**src/rtl/inst_loader_pkg.sv**
```systemverilog
// rtl/inst_loader_pkg.sv - shared types and helpers for the instruction loader
package inst_loader_pkg;

    localparam int BYTE_WIDTH = 8;

    typedef enum logic [2:0] {
        IDLE,
        LEN,
        HI,
        LO,
        WRITE,
        CHK,
        DONE,
        ERR
    } state_t;

    // A program must hold at least one instruction and fit in instruction memory.
    function automatic logic len_legal(input logic [BYTE_WIDTH-1:0] n, input int mem_number);
        return (n != '0) && (32'(n) <= mem_number);
    endfunction

endpackage

```
**src/rtl/inst_loader.sv**
```systemverilog
// rtl/inst_loader.sv - byte-stream program loader feeding the CPU instruction-memory write port
module inst_loader
    import inst_loader_pkg::*;
#(
    parameter int ISA_WIDTH      = 16,
    parameter int MEM_ADDR_WIDTH = 5,
    parameter int MEM_NUMBER     = 32
) (
    input  logic                      Clk_i,
    input  logic                      Rst_i,
    input  logic                      Start_i,
    input  logic                      Byte_valid_i,
    input  logic [BYTE_WIDTH-1:0]     Byte_data_i,
    output logic                      Byte_ready_o,
    output logic                      Inst_wen_o,
    output logic [MEM_ADDR_WIDTH-1:0] Inst_addr_o,
    output logic [ISA_WIDTH-1:0]      Input_inst_o,
    output logic                      Cpu_rst_n_o,
    output logic                      Done_o,
    output logic                      Err_o
);

    state_t                  state;
    logic [BYTE_WIDTH-1:0]   len;
    logic [BYTE_WIDTH-1:0]   hi_byte;
    logic [BYTE_WIDTH-1:0]   xor_acc;
    logic [MEM_ADDR_WIDTH-1:0] idx;
    logic                    accept;
    logic                    idx_last;

    assign accept   = Byte_valid_i && Byte_ready_o;
    assign idx_last = ({{(BYTE_WIDTH-MEM_ADDR_WIDTH){1'b0}}, idx} == (len - 8'd1));

    // Byte_ready_o is registered alongside the state so it is high exactly in LEN/HI/LO/CHK.
    always_ff @(posedge Clk_i or posedge Rst_i) begin
        if (Rst_i) begin
            state        <= IDLE;
            len          <= '0;
            hi_byte      <= '0;
            xor_acc      <= '0;
            idx          <= '0;
            Byte_ready_o <= 1'b0;
            Inst_wen_o   <= 1'b0;
            Inst_addr_o  <= '0;
            Input_inst_o <= '0;
            Cpu_rst_n_o  <= 1'b0;
            Done_o       <= 1'b0;
            Err_o        <= 1'b0;
        end else begin
            case (state)
                IDLE, DONE, ERR: begin
                    if (Start_i) begin
                        state        <= LEN;
                        Byte_ready_o <= 1'b1;
                        Done_o       <= 1'b0;
                        Err_o        <= 1'b0;
                        Cpu_rst_n_o  <= 1'b0;
                    end
                end
                LEN: begin
                    if (accept) begin
                        len <= Byte_data_i;
                        if (len_legal(Byte_data_i, MEM_NUMBER)) begin
                            idx     <= '0;
                            xor_acc <= '0;
                            state   <= HI;
                        end else begin
                            state        <= ERR;
                            Byte_ready_o <= 1'b0;
                            Err_o        <= 1'b1;
                            Cpu_rst_n_o  <= 1'b0;
                        end
                    end
                end
                HI: begin
                    if (accept) begin
                        hi_byte <= Byte_data_i;
                        xor_acc <= xor_acc ^ Byte_data_i;
                        state   <= LO;
                    end
                end
                LO: begin
                    if (accept) begin
                        Input_inst_o <= {hi_byte, Byte_data_i};
                        Inst_addr_o  <= idx;
                        xor_acc      <= xor_acc ^ Byte_data_i;
                        Inst_wen_o   <= 1'b1;
                        Byte_ready_o <= 1'b0;
                        state        <= WRITE;
                    end
                end
                WRITE: begin
                    Inst_wen_o   <= 1'b0;
                    Byte_ready_o <= 1'b1;
                    if (idx_last) begin
                        state <= CHK;
                    end else begin
                        idx   <= idx + 1'b1;
                        state <= HI;
                    end
                end
                CHK: begin
                    if (accept) begin
                        Byte_ready_o <= 1'b0;
                        if (Byte_data_i == xor_acc) begin
                            state       <= DONE;
                            Done_o      <= 1'b1;
                            Cpu_rst_n_o <= 1'b1;
                        end else begin
                            state       <= ERR;
                            Err_o       <= 1'b1;
                            Cpu_rst_n_o <= 1'b0;
                        end
                    end
                end
                default: begin
                    state        <= IDLE;
                    Byte_ready_o <= 1'b0;
                    Inst_wen_o   <= 1'b0;
                end
            endcase
        end
    end

endmodule

```
**config.mk**
```make
export PLATFORM = ihp-sg13g2
export DESIGN_NAME = inst_loader
export DESIGN_NICKNAME = d
export VERILOG_FILES = /design/src/rtl/inst_loader_pkg.sv /design/src/rtl/inst_loader.sv
export SDC_FILE = /design/constraint.sdc
export NUM_CORES = 1
export LEC_CHECK = 0
export ABC_CLOCK_PERIOD_IN_PS = 5050
export BUFFER_PORTS_ARGS = -buffer_cell sg13g2_buf_2
export CAP_MARGIN = 10
export CORE_MARGIN = 17
export CORE_UTILIZATION = 62
export CTS_CLUSTER_DIAMETER = 150
export DETAILED_ROUTE_END_ITERATION = 12
export PLACE_DENSITY = 0.87
export SYNTH_ARGS = -nofsm -noshare
export SYNTH_HDL_FRONTEND = slang
export SYNTH_SLANG_ARGS = --single-unit
```
**constraint.sdc**
```tcl
create_clock -name Clk_i -period 5.05 [get_ports Clk_i]
set_clock_uncertainty 0.05 [all_clocks]
set_input_delay 1.01 -clock Clk_i [delete_from_list [all_inputs] [get_ports Clk_i]]
set_output_delay 1.01 -clock Clk_i [all_outputs]
set_load 0.02 [all_outputs]
```
==> results of run 1 <==
## metal layers
layer | track usage | wire, um
Metal2 | 0.243 | 5180
Metal3 | 0.132 | 4060
Metal4 | 0 | 512
Metal5 | 0 | 0
## placed cells by master, fill, tap and decap left out, drive strengths merged, types with 6 or more instances in the layout
cell	netlist	final
nor2	23	23
a22oi	6	6
dfrbpq	58	58
nand2b	7	7
a21oi	10	10
o21ai	35	35
nor3	6	6
buf	10	72
mux2	37	37
xor2	9	9
inv	11	17
nand2	22	22
nor2b	7	7
## power by group through the flow
stage | registers [mW] | logic [mW] | clock network (mW)
finish | 1.01 | 0.510 | 0.377
global route | 1.03 | 0.561 | 0.402
CTS | 1.01 | 0.510 | 0.381
detailed placement | 1.01 | 0.505 | 0
global placement | 1.01 | 0.480 | 0
floorplan | 1.02 | 0.333 | 0
## per-stage QoR
stage          setup slack [ns]  hold slack, ns  cells
4_1_cts                    3.06           0.239    344
2_1_floorplan              2.77           0.230    276
5_1_grt                    2.97           0.263    344
3_3_place_gp               2.77           0.228    321
3_5_place_dp               2.72           0.235    321
6_report                   3.05           0.241    344
## sequential cells by signal, summed over array words and instances, names as in the netlist
signal        flops
Inst_addr_o       5
Done_o            1
Input_inst_o     16
Inst_wen_o        1
hi_byte           8
Cpu_rst_n_o       1
state             3
len               8
Byte_ready_o      1
Err_o             1
xor_acc           8
idx               5
## worst max-delay path by stage
stage                         startpoint                      endpoint  cells past startpoint
after floorplan                    Rst_i      Byte_ready_o$_DFFE_PP0P_                      1
after global placement      Byte_valid_i   Input_inst_o[3]$_DFFE_PP0P_                      6
after detailed placement    Byte_valid_i   Input_inst_o[0]$_DFFE_PP0P_                      6
after CTS                   Byte_valid_i  Input_inst_o[13]$_DFFE_PP0P_                      6
after global routing        Byte_valid_i  Input_inst_o[13]$_DFFE_PP0P_                      6
final                     Byte_data_i[2]            idx[4]$_DFFE_PP0P_                      7
## cells by family after synthesis
kind of cell    count (synthesis)  synth area share
buf+inv                        21            0.0300
flops                          58             0.540
compound gates                 61             0.117
mux                            37             0.129
xor+xnor                       13            0.0359
simple gates                   86             0.148
## critical path: stages
cell	delay, ns
buf_2	0.11
or4_1	0.24
nor3_2	0.12
nor3_2	0.09
a221oi_1	0.33
a21o_1	0.15
a21o_1	0.11
## cell type report
type / count / area, um^2 / share of cell area
repair buffers: 55 / 466 / 0.0771
flip-flops and latches: 58 / 2840 / 0.470
multi-input cells: 197 / 2260 / 0.373
inverters: 11 / 59.9 / 0.00990
clock buffers: 17 / 392 / 0.0648
clock inverters: 6 / 32.7 / 0.00540
==> results.json, run 1 <==
{
  "antennaDiodeCount": 0,
  "worst_pin_slew_ns": 0.351,
  "internal_power_mw": 1.38,
  "die_h_um": 126,
  "final_nets": 352,
  "detailedRoute.firstPassIterationCount": 4,
  "switching_share": 0.272,
  "synth.cells.most_frequent": "dfrbpq_1 (58), o21ai_1 (35), mux2_1 (34), nand2_1 (22), nor2_1 (20)",
  "grt_setup_unrepaired": "no",
  "die_width_um": 126,
  "syn_area_um2": 5260,
  "post_synthesis_cell_type_count": 33,
  "area_growth_pct": 15.1,
  "synth_ff_type": "dfrbpq_1",
  "design.core.area_um2": 7970,
  "worst_r2r_endpoint": "Err_o$_DFFE_PP0P_",
  "n_fill_cell": 333,
  "cp-end-kind": "flip-flop",
  "synth_most_common_cell": "dfrbpq_1",
  "avgSynthCellArea_um2": 19.1,
  "grt_antenna_before_repair": 0,
  "ff2ff_setup_slack_ns": 3.55,
  "final_period_util": 0.397,
  "remaining_drc_errors": 0,
  "maximum_buffer_depth_of_the_clock_tree": 2,
  "tap_cells": 0,
  "hold_viol": 0,
  "setup_viol_count_final": 0,
  "wl_um": 9760,
  "fin_area_um2": 6050,
  "start_util": 0.660,
  "routed_wire_length_per_instance_um": 28.4,
  "power.share.sequential": 0.532,
  "cts_hold_buffers": 0,
  "drv_slew": 0,
  "cp.required_ns": 5.20,
  "drv.max_cap_violation_count": 0,
  "drive_gt1_frac": 0.189,
  "ctsRootBufferMaster": "buf_4",
  "post_dp_cell_area_um2": 5630,
  "cellPowerDensity_nw_per_um2": 313,
  "drt_first_iter_violations": 157,
  "postCtsSetupRepairBufs": 0,
  "fin_crit_ns": 2.00,
  "synth.yosys.seq_area_share": 0.540,
  "synth_area_leaders": "dfrbpq_1 (54%), mux2_1 (12%), o21ai_1 (6.0%)",
  "grt_usage": 0.0904,
  "r2r-start": "state[2]$_DFFE_PP0P_",
  "library_cell_occupying_the_most_area_in_the_post_synthesis_netlist": "dfrbpq_1",
  "number_of_cells_produced_by_synthesis": 276,
  "design_power_total_mw": 1.90,
  "finalSetupTns_ns": 0,
  "via_count": 2322,
  "net-switching-power_mw": 0.516,
  "grt_start_max_net_pins": 17,
  "number_of_gates_resized_after_cts": 0,
  "design.portCount": 38,
  "drv_fanout": 1,
  "hold_path_class": "flip-flop to flip-flop",
  "path_class": "input pin to flip-flop",
  "grt_first_pass_wirelength_um": 15700,
  "static-leakage-power_nw": 161,
  "syn_nets": 288,
  "hold_path.startpoint": "Done_o$_DFFE_PP0P_",
  "cts_inserted_buffers": 17,
  "maximum_clock_frequency_mhz": 499,
  "violations": "fanout limit",
  "vias_in_the_first_global_route": 2353,
  "rows": 23,
  "status": "finished with violations",
  "worst_hold_path.num_cells": 2,
  "crit_path_start_kind": "input pin",
  "worstPathArrival_ns": 2.16,
  "clock_power_share": 0.199,
  "relSlewSlack": 0.860,
  "ir_drop_mv": 1.93,
  "clock_transition_at_the_registers_of_the_reported_paths_ns": 0.03,
  "cts_sinks": 58,
  "gp_routability_congestion": 0.472,
  "worst_skew_late_latency_ns": 0.32,
  "yosysWarnings": 1,
  "share_of_power_burned_in_combinational_logic": 0.269,
  "buffer_ports.inserted": 37,
  "ys_seq_elements": 58,
  "detailed_place_hpwl_um": 7010,
  "global_route.overflow_total": 0,
  "tritoncts": "done",
  "core_occupancy_in_the_finished_layout": 0.759,
  "viasPerCell": 6.75,
  "antenna_violating_nets_post_route": 0,
  "hold-path-endpoint": "Done_o$_DFFE_PP0P_",
  "synth_largest_type_area_fraction": 0.540,
  "rr_worst_depth": 8,
  "fp.dieArea_um2": 15900,
  "ctsHtreeMaxLevel": 4,
  "worstPathMaxFanout": 8
}
Note: power is estimated with default switching activity, not from simulation.
==> run 2, diff against run 1 <==
--- a/config.mk
+++ b/config.mk
@@ -5,14 +5,14 @@
 export SDC_FILE = /design/constraint.sdc
 export NUM_CORES = 1
 export LEC_CHECK = 0
-export ABC_CLOCK_PERIOD_IN_PS = 5050
+export ABC_CLOCK_PERIOD_IN_PS = 2000
 export BUFFER_PORTS_ARGS = -buffer_cell sg13g2_buf_2
 export CAP_MARGIN = 10
 export CORE_MARGIN = 17
-export CORE_UTILIZATION = 62
+export CORE_UTILIZATION = 58
 export CTS_CLUSTER_DIAMETER = 150
 export DETAILED_ROUTE_END_ITERATION = 12
-export PLACE_DENSITY = 0.87
+export PLACE_DENSITY = 0.82
 export SYNTH_ARGS = -nofsm -noshare
 export SYNTH_HDL_FRONTEND = slang
 export SYNTH_SLANG_ARGS = --single-unit
==> constraint.sdc (replaced) <==
create_clock -name Clk_i -period 2 [get_ports Clk_i]
set_clock_uncertainty 0.05 [all_clocks]
set_input_delay 0.4 -clock Clk_i [delete_from_list [all_inputs] [get_ports Clk_i]]
set_output_delay 0.4 -clock Clk_i [all_outputs]
set_load 0.02 [all_outputs]
==> run 2 against run 1 <==
The run still ends with fanout limit unresolved. First-iteration DRC count rose by 8.3%. Sequential share of layout area is 0.14 points lower. Combinational power up 150%. Flip-flop and latch count did not move. Worst hold slack got worse by 0.028 ns. Sequential power grew to 2.5 times the previous value. Design area increased by 0.30%. Setup slack lost 2.5 ns. Critical path type is now flip-flop to flip-flop. Utilization is 5.2 points lower. Register-to-register slack worse by 3.0 ns. Die area rose by 5.0%.
==> results.json, run 2 (synthesized netlist as in run 1, its figures left out) <==
{
  "status": "finished with violations",
  "violations": "fanout limit",
  "cp.required_ns": 2.16,
  "regMostFlops": "Input_inst_o",
  "cts_hold_buffers": 0,
  "die_h_um": 129,
  "hold_path.startpoint": "Start_i",
  "worst_pin_slew_ns": 0.335,
  "final.setup.worst_slack_ns": 0.554,
  "grt_setup_unrepaired": "no",
  "cts_sinks": 58,
  "antennaDiodeCount": 0,
  "rr_worst_depth": 5,
  "worst_skew_late_latency_ns": 0.33,
  "grt_antenna_before_repair": 0,
  "viasPerCell": 6.39,
  "postCtsSetupRepairBufs": 0,
  "drv_fanout": 1,
  "r2r-start": "state[2]$_DFFE_PP0P_",
  "drt_first_iter_violations": 170,
  "grt.busiest_layer": "Metal2",
  "worst_path_largest_cell_delay_ns": 0.24,
  "detailed_place_hpwl_um": 6530,
  "seqCellArea_um2": 2840,
  "static-leakage-power_nw": 201,
  "start_util": 0.613,
  "global_route.overflow_total": 0,
  "die_width_um": 129,
  "ff2ff_setup_slack_ns": 0.55,
  "cp-end-kind": "flip-flop",
  "number_of_flip_flops_in_the_largest_register": 16,
  "n_fill_cell": 374,
  "globalRoutemetal2Util": 0.202,
  "cts_inserted_buffers": 17,
  "tritoncts": "done",
  "worstPathMaxFanout": 8,
  "ctsHtreeMaxLevel": 4,
  "fp.dieArea_um2": 16700,
  "wl_um": 8910,
  "ir_drop_mv": 6.36,
  "design.core.area_um2": 8580,
  "cellPowerDensity_nw_per_um2": 781,
  "gp_routability_congestion": 0.465,
  "tap_cells": 0,
  "clock_transition_at_the_registers_of_the_reported_paths_ns": 0.03,
  "design_power_total_mw": 4.74,
  "maximum_clock_frequency_mhz": 691,
  "routed_wire_length_per_instance_um": 25.8,
  "ctsRootBufferMaster": "buf_4",
  "setup_viol_count_final": 0,
  "antenna_violating_nets_post_route": 0,
  "drv_slew": 0,
  "core_occupancy_in_the_finished_layout": 0.707,
  "path_cells": "nor2b_1 > nand3_1 > nor2_2 > buf_1 > mux2_1",
  "buffer_ports.inserted": 37,
  "worstPathArrival_ns": 1.61,
  "mostFrequentLayoutCell": "dfrbpq_1",
  "final_nets": 354,
  "final_period_util": 0.723,
  "fin_area_um2": 6070,
  "grtUsagemetal4": 0,
  "wl_metal3_um": 3940,
  "drv.max_cap_violation_count": 0,
  "route.metal4.wl_um": 219,
  "crit_path_start_kind": "flip-flop",
  "hold_viol": 0,
  "hold_path_class": "input pin to flip-flop",
  "drive_gt1_frac": 0.194,
  "worst_r2r_endpoint": "Input_inst_o[14]$_DFFE_PP0P_",
  "grt_usage": 0.0783,
  "path_class": "flip-flop to flip-flop",
  "rows": 24,
  "hold-path-endpoint": "Done_o$_DFFE_PP0P_",
  "number_of_gates_resized_after_cts": 0,
  "finalSetupTns_ns": 0,
  "grt_start_max_net_pins": 17,
  "detail_route.wirelength.metal2_um": 4750,
  "fin_crit_ns": 1.45,
  "grt_first_pass_wirelength_um": 14200,
  "worst_hold_path.num_cells": 2,
  "maximum_buffer_depth_of_the_clock_tree": 2,
  "relSlewSlack": 0.866,
  "area_growth_pct": 15.4,
  "cp_slowest_cell": "dfrbpq_1",
  "post_dp_cell_area_um2": 5640,
  "multi_input_comb_area_um2": 2260,
  "grt_use_metal3": 0.121,
  "preCtsSetupSlack_ns": 0.287,
  "design.portCount": 38,
  "via_count": 2210,
  "final_cell_mix": "dfrbpq_1 (58), buf_2 (39), o21ai_1 (35)",
  "vias_in_the_first_global_route": 2294,
  "detailedRoute.firstPassIterationCount": 4,
  "remaining_drc_errors": 0
}
## run 2: per-stage QoR
| stage | hold slack, ns | std cells |
|---|---|---|
| final | 0.213 | 346 |
| after CTS | 0.202 | 346 |
| after global routing | 0.212 | 346 |
| after global placement | 0.227 | 323 |
| after detailed placement | 0.236 | 323 |
| after floorplan | 0.230 | 276 |
## run 2: final cells by class
cell class              count  area share
clock buffers              17      0.0646
clock inverters             6     0.00538
inverters                  11     0.00987
multi-input cells         197       0.372
flip-flops and latches     58       0.468
repair buffers             57      0.0798
## run 2: worst max-delay path: cells and delay by family, from the launching register on
family | cells | cell delay, ns
simple gates | 3 | 0.60
flops | 1 | 0.24
buf+inv | 1 | 0.23
mux | 1 | 0.21
## run 2: power by group
| group | internal, mW | switching (mW) |
|---|---|---|
| logic | 0.611 | 0.646 |
| registers | 2.27 | 0.273 |
| clock network | 0.610 | 0.333 |
| total | 3.49 | 1.25 |
## run 2: worst max path at each step
stage                    startpoint                            to  slack [ns]
2_1_floorplan                 Rst_i      Byte_ready_o$_DFFE_PP0P_        0.33
3_3_place_gp         Byte_data_i[2]            idx[4]$_DFFE_PP0P_        0.37
3_5_place_dp         Byte_data_i[2]            idx[4]$_DFFE_PP0P_        0.29
4_1_cts        state[2]$_DFFE_PP0P_  Input_inst_o[14]$_DFFE_PP0P_        0.54
5_1_grt        state[2]$_DFFE_PP0P_   Input_inst_o[2]$_DFFE_PP0P_        0.40
6_report       state[2]$_DFFE_PP0P_  Input_inst_o[14]$_DFFE_PP0P_        0.55
## run 2: metal layers
metal,part of all wire,vias up
Metal1,-,1158
Metal2,0.53,998
Metal3,0.44,54
Metal4,0.025,0
Metal5,0,-
==> run 3, diff against run 2 <==
--- a/config.mk
+++ b/config.mk
@@ -5,7 +5,7 @@
 export SDC_FILE = /design/constraint.sdc
 export NUM_CORES = 1
 export LEC_CHECK = 0
-export ABC_CLOCK_PERIOD_IN_PS = 2000
+export ABC_CLOCK_PERIOD_IN_PS = 1400
 export BUFFER_PORTS_ARGS = -buffer_cell sg13g2_buf_2
 export CAP_MARGIN = 10
 export CORE_MARGIN = 17
==> constraint.sdc (replaced) <==
create_clock -name Clk_i -period 1.4 [get_ports Clk_i]
set_clock_uncertainty 0.05 [all_clocks]
set_input_delay 0.28 -clock Clk_i [delete_from_list [all_inputs] [get_ports Clk_i]]
set_output_delay 0.28 -clock Clk_i [all_outputs]
set_load 0.02 [all_outputs]
==> run 3 against run 2 <==
Power increased by 47%. Count of clock-buffer cells in the layout unchanged. Global-route usage increased by 0.69 points. Critical path type unchanged. The flow still finishes with violations (fanout limit). Sequential power increased by 43%. Largest cell class unchanged.
==> results.json, run 3 (synthesized netlist as in run 1, its figures left out) <==
{
  "vias_in_the_first_global_route": 2353,
  "gp_routability_congestion": 0.464,
  "rr_worst_depth": 7,
  "hold_path_class": "input pin to flip-flop",
  "cp-end-kind": "flip-flop",
  "maximum_clock_frequency_mhz": 763,
  "drt_first_iter_violations": 157,
  "ir_drop_mv": 10.2,
  "ff2ff_setup_slack_ns": 0.09,
  "worstPathArrival_ns": 1.47,
  "cts_sinks": 58,
  "grt_antenna_before_repair": 0,
  "drive_gt1_frac": 0.207,
  "ctsRootBufferMaster": "buf_4",
  "grt_start_max_net_pins": 17,
  "die_width_um": 129,
  "cp.required_ns": 1.56,
  "maximum_buffer_depth_of_the_clock_tree": 2,
  "tritoncts": "done",
  "fin_crit_ns": 1.31,
  "final_cell_mix": "dfrbpq_1 (57), buf_2 (41), buf_1 (39)",
  "grt_usage": 0.0852,
  "route.metal4.wl_um": 242,
  "viasPerCell": 6.16,
  "final_nets": 384,
  "final_period_util": 0.937,
  "crit_path_start_kind": "flip-flop",
  "worst_r2r_endpoint": "idx[4]$_DFFE_PP0P_",
  "n_fill_cell": 357,
  "antenna_violating_nets_post_route": 0,
  "regMostFlops": "Input_inst_o",
  "relSlewSlack": 0.895,
  "hold_viol": 0,
  "seqCellArea_um2": 2840,
  "setup_viol_count_final": 0,
  "wl_um": 9920,
  "cts_inserted_buffers": 17,
  "cts_hold_buffers": 0,
  "drv_fanout": 1,
  "fp.dieArea_um2": 16700,
  "violations": "fanout limit",
  "buffer_ports.inserted": 37,
  "fin_cells": 376,
  "number_of_flip_flops_in_the_largest_register": 16,
  "cellPowerDensity_nw_per_um2": 1080,
  "worst_hold_path.num_cells": 2,
  "global_route.overflow_total": 0,
  "worst_path_largest_cell_delay_ns": 0.23,
  "rows": 24,
  "tap_cells": 0,
  "static-leakage-power_nw": 183,
  "cp_slowest_cell": "dfrbpq_1",
  "worst_pin_slew_ns": 0.263,
  "wl_metal3_um": 4160,
  "design.portCount": 38,
  "antennaDiodeCount": 0,
  "detail_route.wirelength.metal2_um": 5520,
  "fin_area_um2": 6430,
  "via_count": 2315,
  "remaining_drc_errors": 0,
  "path_cells": "nor3_2 > mux2_1 > a221oi_1 > a221oi_1 > buf_2 > a21o_1 > a21o_1",
  "routed_wire_length_per_instance_um": 26.4,
  "drv.max_cap_violation_count": 0,
  "post_dp_cell_area_um2": 5980,
  "path_class": "flip-flop to flip-flop",
  "hold-path-endpoint": "Done_o$_DFFE_PP0P_",
  "area_growth_pct": 22.3,
  "detailedRoute.firstPassIterationCount": 4,
  "clock_transition_at_the_registers_of_the_reported_paths_ns": 0.03,
  "placed_cells_incl_taps": 350,
  "die_h_um": 129,
  "hold_path.startpoint": "Start_i",
  "status": "finished with violations",
  "drv_slew": 0,
  "grt_first_pass_wirelength_um": 15300,
  "ctsHtreeMaxLevel": 4,
  "worstPathMaxFanout": 5,
  "r2r-start": "len[1]$_DFFE_PP0P_",
  "multi_input_comb_area_um2": 2260,
  "detailed_place_hpwl_um": 7290,
  "start_util": 0.613,
  "maxUsedRoutingLayer": "Metal4",
  "mostFrequentLayoutCell": "dfrbpq_1",
  "design.core.area_um2": 8580,
  "worst_skew_late_latency_ns": 0.32
}
-- run 3: metal layers --
metal   GRT usage  up-vias
Metal3      0.130       59
Metal1          -     1218
Metal4   0.000575        0
Metal2      0.221     1038
Metal5          0        -
-- run 3: power breakdown --
group | internal [mW] | total, mW | switching (mW)
logic | 0.987 | 1.99 | 1.00
registers | 3.24 | 3.63 | 0.385
clock network | 0.870 | 1.36 | 0.491
total | 5.10 | 6.98 | 1.88
-- run 3: through the flow --
step / hold slack (ns) / util / setup TNS [ns] / setup slack [ns] / total power [mW]
6_report: 0.0919 / 0.750 / 0 / 0.0887 / 6.98
5_1_grt: 0.0582 / 0.750 / -0.00845 / -0.00845 / 7.31
4_1_cts: 0.0804 / 0.746 / 0 / 0.0365 / 6.98
3_5_place_dp: 0.235 / 0.697 / -0.206 / -0.0907 / 5.59
3_3_place_gp: 0.226 / 0.697 / -0.107 / -0.0588 / 5.49
2_1_floorplan: 0.230 / - / 0 / 0.108 / 4.88
-- run 3: final cells by class --
cell class / instances / area share
clock buffers: 17 / 0.0609
clock inverters: 6 / 0.00508
inverters: 11 / 0.00959
multi-input cells: 197 / 0.351
flip-flops and latches: 58 / 0.442
repair buffers: 87 / 0.131
-- run 3: how the worst max path moves through the flow --
stage                            start                  to  slack, ns  cells past startpoint
floorplan               Byte_data_i[1]  idx[4]$_DFFE_PP0P_       0.11                      6
global route        idx[1]$_DFFE_PP0P_  idx[0]$_DFFE_PP0P_     -0.008                      8
global placement        Byte_data_i[2]  Done_o$_DFFE_PP0P_      -0.06                      8
finish              len[1]$_DFFE_PP0P_  idx[4]$_DFFE_PP0P_       0.09                      7
detailed placement      Byte_data_i[2]  Done_o$_DFFE_PP0P_      -0.09                      8
CTS                 idx[0]$_DFFE_PP0P_  idx[2]$_DFFE_PP0P_       0.04                      6
-- run 3: worst max-delay path: cells and delay by family, from the launching register on --
family                 cells  cell delay (ns)
AO/OA/AOI/OAI              4             0.47
flip-flops                 1             0.23
multiplexers               1             0.21
AND/OR/NAND/NOR            1             0.14
buffers and inverters      1             0.12
-- run 3: what timing repair did --
action                                  in CTS  in global routing
hold endpoints to repair                     0                  0
setup buffers                                0                  3
gates resized for setup                      0                  2
endpoints found under the setup margin       0                 10
